==> config.mk <==
export PLATFORM = asap7
export DESIGN_NAME = denoise_median3x3
export DESIGN_NICKNAME = d
export VERILOG_FILES = /design/src/rtl/denoise_median3x3_pkg.sv /design/src/rtl/denoise_median3x3_median9.sv /design/src/rtl/denoise_median3x3.sv
export SDC_FILE = /design/constraint.sdc
export NUM_CORES = 2
export LEC_CHECK = 0
export BUFFER_PORTS_ARGS = -buffer_cell BUFx2_ASAP7_75t_R
export CELL_PAD_IN_SITES_DETAIL_PLACEMENT = 1
export CELL_PAD_IN_SITES_GLOBAL_PLACEMENT = 1
export CORE_UTILIZATION = 30
export CORNER = TC
export CTS_BUF_LIST = BUFx4_ASAP7_75t_R BUFx8_ASAP7_75t_R BUFx16f_ASAP7_75t_R
export DETAILED_ROUTE_END_ITERATION = 12
export PLACE_DENSITY = 0.59
export SYNTH_ARGS = -nofsm -noshare
export SYNTH_HDL_FRONTEND = slang
export SYNTH_SLANG_ARGS = --single-unit
==> constraint.sdc <==
# times in ps, capacitances in fF
create_clock -name clk -period 2420 [get_ports clk]
set_input_delay 484 -clock clk [delete_from_list [all_inputs] [get_ports clk]]
set_output_delay 484 -clock clk [all_outputs]
set_load 1 [all_outputs]
==> src/rtl/denoise_median3x3_pkg.sv <==
// Shared definitions for the 3x3 median denoiser.
//   ColorDepth : default bits per colour component
//   color_e    : channel codes carried on color_in / color_out
//   seq_e      : output sequencer states (R is emitted directly, G and B follow)
package denoise_median3x3_pkg;

    localparam int unsigned ColorDepth = 8;

    typedef enum logic [2:0] {
        ColRed   = 3'd0,
        ColGreen = 3'd1,
        ColBlue  = 3'd2,
        ColVoid  = 3'd3
    } color_e;

    typedef enum logic [1:0] {
        SeqIdle,
        SeqGreen,
        SeqBlue
    } seq_e;

endpackage

==> src/rtl/denoise_median3x3_median9.sv <==
// Combinational median of nine unsigned values using a 19-element compare-swap network.
//   vals_i : nine input values, any order
//   med_o  : 5th smallest of the nine
module denoise_median3x3_median9
    import denoise_median3x3_pkg::*;
#(
    parameter int unsigned W = ColorDepth
) (
    input  logic [8:0][W-1:0] vals_i,
    output logic [W-1:0]      med_o
);

    // Each step leaves min in slot PairLo[k] and max in slot PairHi[k]. The network only
    // guarantees slot 4; the other slots are not fully sorted.
    localparam int PairLo [19] = '{1, 4, 7, 0, 3, 6, 1, 4, 7, 0, 5, 4, 3, 1, 2, 4, 4, 6, 4};
    localparam int PairHi [19] = '{2, 5, 8, 1, 4, 7, 2, 5, 8, 3, 8, 7, 6, 4, 5, 7, 2, 4, 2};

    logic [8:0][W-1:0] p;
    logic [W-1:0]      lo_v;
    logic [W-1:0]      hi_v;

    always_comb begin
        p    = vals_i;
        lo_v = '0;
        hi_v = '0;
        for (int k = 0; k < 19; k++) begin
            lo_v = p[PairLo[k]];
            hi_v = p[PairHi[k]];
            if (lo_v > hi_v) begin
                p[PairLo[k]] = hi_v;
                p[PairHi[k]] = lo_v;
            end
        end
        med_o = p[4];
    end

endmodule

==> src/rtl/denoise_median3x3.sv <==
// Streaming 3x3 per-channel median denoiser for a fixed-size RGB frame.
// Components arrive serially (R, G, B); B completes a pixel. Once a full 3x3 window exists
// the three channel medians are computed in parallel and emitted serially as R, G, B.
//   clk          : clock, rising edge
//   rst_n        : synchronous reset, active HIGH despite the name
//   pixel_in     : component value          valid_in   : component qualifier
//   color_in     : 0=R 1=G 2=B, else VOID   last_col_in: final pixel of the frame
//   pixel_out    : median of channel color_out
//   valid_out    : output qualifier         color_out  : channel code, 3 when idle
//   last_col_out : high on the three components of the final output pixel
module denoise_median3x3
    import denoise_median3x3_pkg::*;
#(
    parameter int unsigned COLOR_DEPTH = ColorDepth,
    parameter int unsigned IMG_W       = 12,
    parameter int unsigned IMG_H       = 6
) (
    input  logic                   clk,
    input  logic                   rst_n,
    input  logic [COLOR_DEPTH-1:0] pixel_in,
    input  logic                   valid_in,
    input  logic [2:0]             color_in,
    input  logic                   last_col_in,
    output logic [COLOR_DEPTH-1:0] pixel_out,
    output logic                   valid_out,
    output logic [2:0]             color_out,
    output logic                   last_col_out
);

    localparam int unsigned ColW = $clog2(IMG_W);
    localparam int unsigned RowW = $clog2(IMG_H);

    typedef logic [2:0][COLOR_DEPTH-1:0] pix_t;  // [0]=R [1]=G [2]=B

    logic [COLOR_DEPTH-1:0] r_q, g_q;
    logic [ColW-1:0]        col_q, col_d;
    logic [RowW-1:0]        row_q, row_d;

    pix_t lb1_q [IMG_W];  // row r-1
    pix_t lb2_q [IMG_W];  // row r-2
    pix_t win_q [3][2];   // [row r-2..r][column c-2, c-1]
    pix_t nc    [3];      // incoming column c, rows r-2..r
    pix_t pix_new;

    logic complete, at_last_pos, frame_end, win_ok;

    assign complete    = valid_in && (color_in == ColBlue);
    assign at_last_pos = (row_q == RowW'(IMG_H - 1)) && (col_q == ColW'(IMG_W - 1));
    assign frame_end   = last_col_in || at_last_pos;
    assign win_ok      = (row_q >= RowW'(2)) && (col_q >= ColW'(2));
    assign pix_new     = {pixel_in, g_q, r_q};

    // ---------------- position counters and component assembly ----------------
    always_comb begin
        col_d = col_q;
        row_d = row_q;
        if (complete) begin
            if (frame_end) begin
                col_d = '0;
                row_d = '0;
            end else if (col_q == ColW'(IMG_W - 1)) begin
                col_d = '0;
                row_d = row_q + RowW'(1);
            end else begin
                col_d = col_q + ColW'(1);
            end
        end
    end

    always_ff @(posedge clk) begin
        if (rst_n) begin
            r_q   <= '0;
            g_q   <= '0;
            col_q <= '0;
            row_q <= '0;
        end else begin
            if (valid_in && (color_in == ColRed))   r_q <= pixel_in;
            if (valid_in && (color_in == ColGreen)) g_q <= pixel_in;
            col_q <= col_d;
            row_q <= row_d;
        end
    end

    // ---------------- line buffers and window (contents need no reset) ----------------
    always_comb begin
        nc[0] = lb2_q[col_q];
        nc[1] = lb1_q[col_q];
        nc[2] = pix_new;
    end

    always_ff @(posedge clk) begin
        if (complete) begin
            lb2_q[col_q] <= lb1_q[col_q];
            lb1_q[col_q] <= pix_new;
            for (int rr = 0; rr < 3; rr++) begin
                win_q[rr][0] <= win_q[rr][1];
                win_q[rr][1] <= nc[rr];
            end
        end
    end

    // ---------------- medians over the window including the incoming column ----------------
    logic [8:0][COLOR_DEPTH-1:0] vals [3];
    logic [COLOR_DEPTH-1:0]      med  [3];

    always_comb begin
        for (int ch = 0; ch < 3; ch++) begin
            for (int rr = 0; rr < 3; rr++) begin
                vals[ch][rr*3 + 0] = win_q[rr][0][ch];
                vals[ch][rr*3 + 1] = win_q[rr][1][ch];
                vals[ch][rr*3 + 2] = nc[rr][ch];
            end
        end
    end

    for (genvar ch = 0; ch < 3; ch++) begin : g_med
        denoise_median3x3_median9 #(
            .W (COLOR_DEPTH)
        ) u_median9 (
            .vals_i (vals[ch]),
            .med_o  (med[ch])
        );
    end

    // ---------------- output sequencer ----------------
    seq_e                   seq_q, seq_d;
    logic [COLOR_DEPTH-1:0] med_g_q, med_g_d, med_b_q, med_b_d;
    logic                   last_pend_q, last_pend_d;
    logic [COLOR_DEPTH-1:0] pix_out_q, pix_out_d;
    logic                   valid_out_q, valid_out_d;
    logic [2:0]             color_out_q, color_out_d;
    logic                   last_out_q, last_out_d;

    always_comb begin
        seq_d       = seq_q;
        med_g_d     = med_g_q;
        med_b_d     = med_b_q;
        last_pend_d = last_pend_q;
        pix_out_d   = '0;
        valid_out_d = 1'b0;
        color_out_d = ColVoid;
        last_out_d  = 1'b0;
        if (complete && win_ok) begin
            // Red goes out straight from the network; G and B are held for the next two cycles.
            pix_out_d   = med[0];
            valid_out_d = 1'b1;
            color_out_d = ColRed;
            last_out_d  = at_last_pos;
            last_pend_d = at_last_pos;
            med_g_d     = med[1];
            med_b_d     = med[2];
            seq_d       = SeqGreen;
        end else begin
            unique case (seq_q)
                SeqGreen: begin
                    pix_out_d   = med_g_q;
                    valid_out_d = 1'b1;
                    color_out_d = ColGreen;
                    last_out_d  = last_pend_q;
                    seq_d       = SeqBlue;
                end
                SeqBlue: begin
                    pix_out_d   = med_b_q;
                    valid_out_d = 1'b1;
                    color_out_d = ColBlue;
                    last_out_d  = last_pend_q;
                    seq_d       = SeqIdle;
                end
                default: begin
                    seq_d = SeqIdle;
                end
            endcase
        end
    end

    always_ff @(posedge clk) begin
        if (rst_n) begin
            seq_q       <= SeqIdle;
            med_g_q     <= '0;
            med_b_q     <= '0;
            last_pend_q <= 1'b0;
            pix_out_q   <= '0;
            valid_out_q <= 1'b0;
            color_out_q <= ColVoid;
            last_out_q  <= 1'b0;
        end else begin
            seq_q       <= seq_d;
            med_g_q     <= med_g_d;
            med_b_q     <= med_b_d;
            last_pend_q <= last_pend_d;
            pix_out_q   <= pix_out_d;
            valid_out_q <= valid_out_d;
            color_out_q <= color_out_d;
            last_out_q  <= last_out_d;
        end
    end

    assign pixel_out    = pix_out_q;
    assign valid_out    = valid_out_q;
    assign color_out    = color_out_q;
    assign last_col_out = last_out_q;

endmodule

==> flow_summary.toml <==
[cells_and_area]
final_area_um2 = 936
fin_nets = 7499
diodes = 0
drive_above_1_share_pct = 34.6
final_cell_mix = "1037 x NAND2x1, 842 x OA21x2, 836 x AO21x1"
final_common_cell = "NAND2x1"
multi_input_area_um2 = 632
regArea_um2 = 227
fill_cells = 16690
syn_to_final_growth_pct = 0.752

[logic_synthesis]
yosys_warnings = 1
async_flop_share_pct = 0
synth_fp_nets = 7919
synth-seq-cells = 778
ys_seq_area_share_pct = 24.4
synth_area_per_cell_um2 = 0.118
synthesis.area_um2 = 929
synthDistinctLibCells = 53
syn_inst = 7904
ys.flop_type = "DFFHQNx1"

[route]
routedLengthm2_um = 11700
drt-pass1-iter-count = 6
drt_iter0_markers = 1611
vias_per_cell = 8.89
wirelength_um = 26800
num_vias = 72283
wl_m4_um = 1600
drc_errors = 0
ant_nets = 0
wl_m3_um = 13200
wl_per_cell_um = 3.30

[setup_path]
crit_buf_inv = 3
crit_type = "reg2reg"
end_kind = "register"
rrSetupSlack_ps = 55
required_ps = 2502
start_kind = "register"
regToRegEndpoint = "pixel_out[4]$_SDFF_PP0_"
critPathMaxStageDelay_ps = 87
crit_slowest_cell = "DFFHQNx3"
critPathTopFamily = "compound AO/OA/AOI/OAI gates"
crit_arrival_ps = 2447
worstPathMaxFanout = 122
reg2regPathDepth = 50

[grt]
grt_max_degree = 123
grt_overflow = 0
grt_pass1_vias = 64419
grt_pass1_wl_um = 39000
grtUsageTotal_pct = 9.25

[floorplanning]
dieArea_um2 = 3320
ios = 28
die_h_um = 57.7
initial_core_util_pct = 30.2
core_area_um2 = 3080
rows = 205
die_w_um = 57.7

[clock_network]
path_clk_slew_ps = 18
cts_tree = "done"
cts_root_buf = "BUFx16f"
htree_levels = 2
postCtsHoldBufs = 0
cts_inserted_buffers = 47
clk_latency_ps = 97
clock-sinks = 778
cts_max_path_buffers = 3

[sta]
setup_viol = 0
hold_viol = 0
period_share_pct = 97.7
slew_headroom_pct = 14.6
rsz0062_at_grt = "no"
final.min_clock_period_ps = 2365
fin_worst_skew_ps = 11.3
timing.fmax_mhz = 423
slew_violations = 0
tightest_slew_ps = 273

[place]
gp_congestion = 0.580
postPlaceCellArea_um2 = 913
numPortBuffers = 26
dpl.hpwl_um = 19300

[min_path]
min_path_cells = 1
worst_hold_startpoint = "lb1_q[0][15]$_DFFE_PP_"
whs_endpoint = "lb1_q[0][15]$_DFFE_PP_"
hold_path.class = "reg2reg"

[status]
status = "finished clean"

[job]
max-cap-violations = 0
[kinds of logic (layout without fill, tap and decap cells)]
| group | Yosys count | count (layout) | share of synthesized area [%] |
|---|---|---|---|
| AOI/OAI and AO/OA | 3000 | 3000 | 37.8 |
| xor gates and xnor gates | 115 | 115 | 1.99 |
| adders and majority gates | 123 | 123 | 1.74 |
| buffers and inverters | 1162 | 776 | 7.58 |
| DFF | 778 | 778 | 24.4 |
| other | 1 | 1 | 0.00471 |
| and+or+nand+nor | 2725 | 2725 | 26.5 |
[worst reg2reg max path: cells and delay by family (launching register included)]
family                     cells  stage delay [ps]
adders and majority gates      1               36
xor gates and xnor gates       2               63
buffers and inverters          3              138
DFF                            1               87
AOI/OAI and AO/OA             26             1337
and+or+nand+nor               18              692
[how the worst max path moves through the flow]
stage / start / slack [ps] / cells past startpoint / to
CTS: pixel_in[7] / 29 / 50 / med_b_q[4]$_SDFFE_PP0P_
finish: register / 55 / 50 / pixel_out[4]$_SDFF_PP0_
global route: pixel_in[7] / 0.1 / 51 / med_b_q[4]$_SDFFE_PP0P_
global placement: pixel_in[7] / -46 / 50 / med_b_q[0]$_SDFFE_PP0P_
floorplan: pixel_in[6] / 185 / 60 / med_b_q[2]$_SDFFE_PP0P_
detailed placement: pixel_in[7] / -72 / 50 / med_b_q[1]$_SDFFE_PP0P_
[metrics by stage]
stage	setup TNS, ps	worst slack [ps]	hold slack, ps	std cells	util [%]
2_1_floorplan	0	185	50.7	7904	-
6_report	0	55.0	52.9	8135	30.4
5_1_grt	0	0.113	54.2	8135	30.4
3_5_place_dp	-470	-71.9	52.9	8038	29.7
3_3_place_gp	-298	-46.1	52.1	8038	29.7
4_1_cts	0	29.0	52.9	8121	30.4
[registers in the layout (all words and copies together) (netlist names), named ones only]
name / flops
med_g_q: 8
r_q: 8
lb2_q: 288
g_q: 8
last_col_out: 1
pixel_out: 8
seq_q: 2
valid_out: 1
lb1_q: 288
row_q: 3
last_pend_q: 1
med_b_q: 8
color_out: 2
win_q: 144
col_q: 4
[metal layers]
layer | global-route usage, % | part of all wire (%)
M2 | 23.3 | 44
M3 | 19.2 | 49
M4 | 1.09 | 6.0
M5 | 0.963 | 1.4
M6 | 0 | 0
M7 | 0 | 0
[repair_timing]
action,in CTS,in global routing
resized for setup,0,4
setup buffers,0,14
setup endpoints to repair,0,17
[synthesized netlist by cell type, drive strengths merged (31+ instances only)]
cell       n  area [µm²]
BUF      615        46.5
AO211    104        24.3
AND3     246        21.5
MAJ      123        16.1
OA21     842        85.9
AO31      51        11.9
NAND2   1042        91.3
OR3      249        21.8
DFFHQN   778         227
INV      547        24.0
NOR2     339        29.8
AND4      64        6.55
OA211    366        42.7
AOI22     42        6.12
OR2      186        16.3
AO32      37        4.32
AO21     839        73.4
AOI21    168        19.6
AOI211    65        11.4
AO22      52        6.82
OA22      31        4.52
OA31      41        8.97
AO33      44        6.42
XOR2      33        5.32
AND2     416        36.4
AO221     84        12.3
OR4       81        8.27
XNOR2     82        13.2
OAI21    146        17.0
[final cells by class]
class	count	share of cell area [%]
clock buffer	57	1.79
clock inverter	26	0.505
inverter	547	2.56
multi-input combinational	5963	67.5
sequential	778	24.2
tap	617	1.92
tie	1	0.00467
timing repair buffer	146	1.47
Power is left out: the tool's default activity adds up to more than one toggle a clock period on the data nets, which glitch-free logic cannot reach.
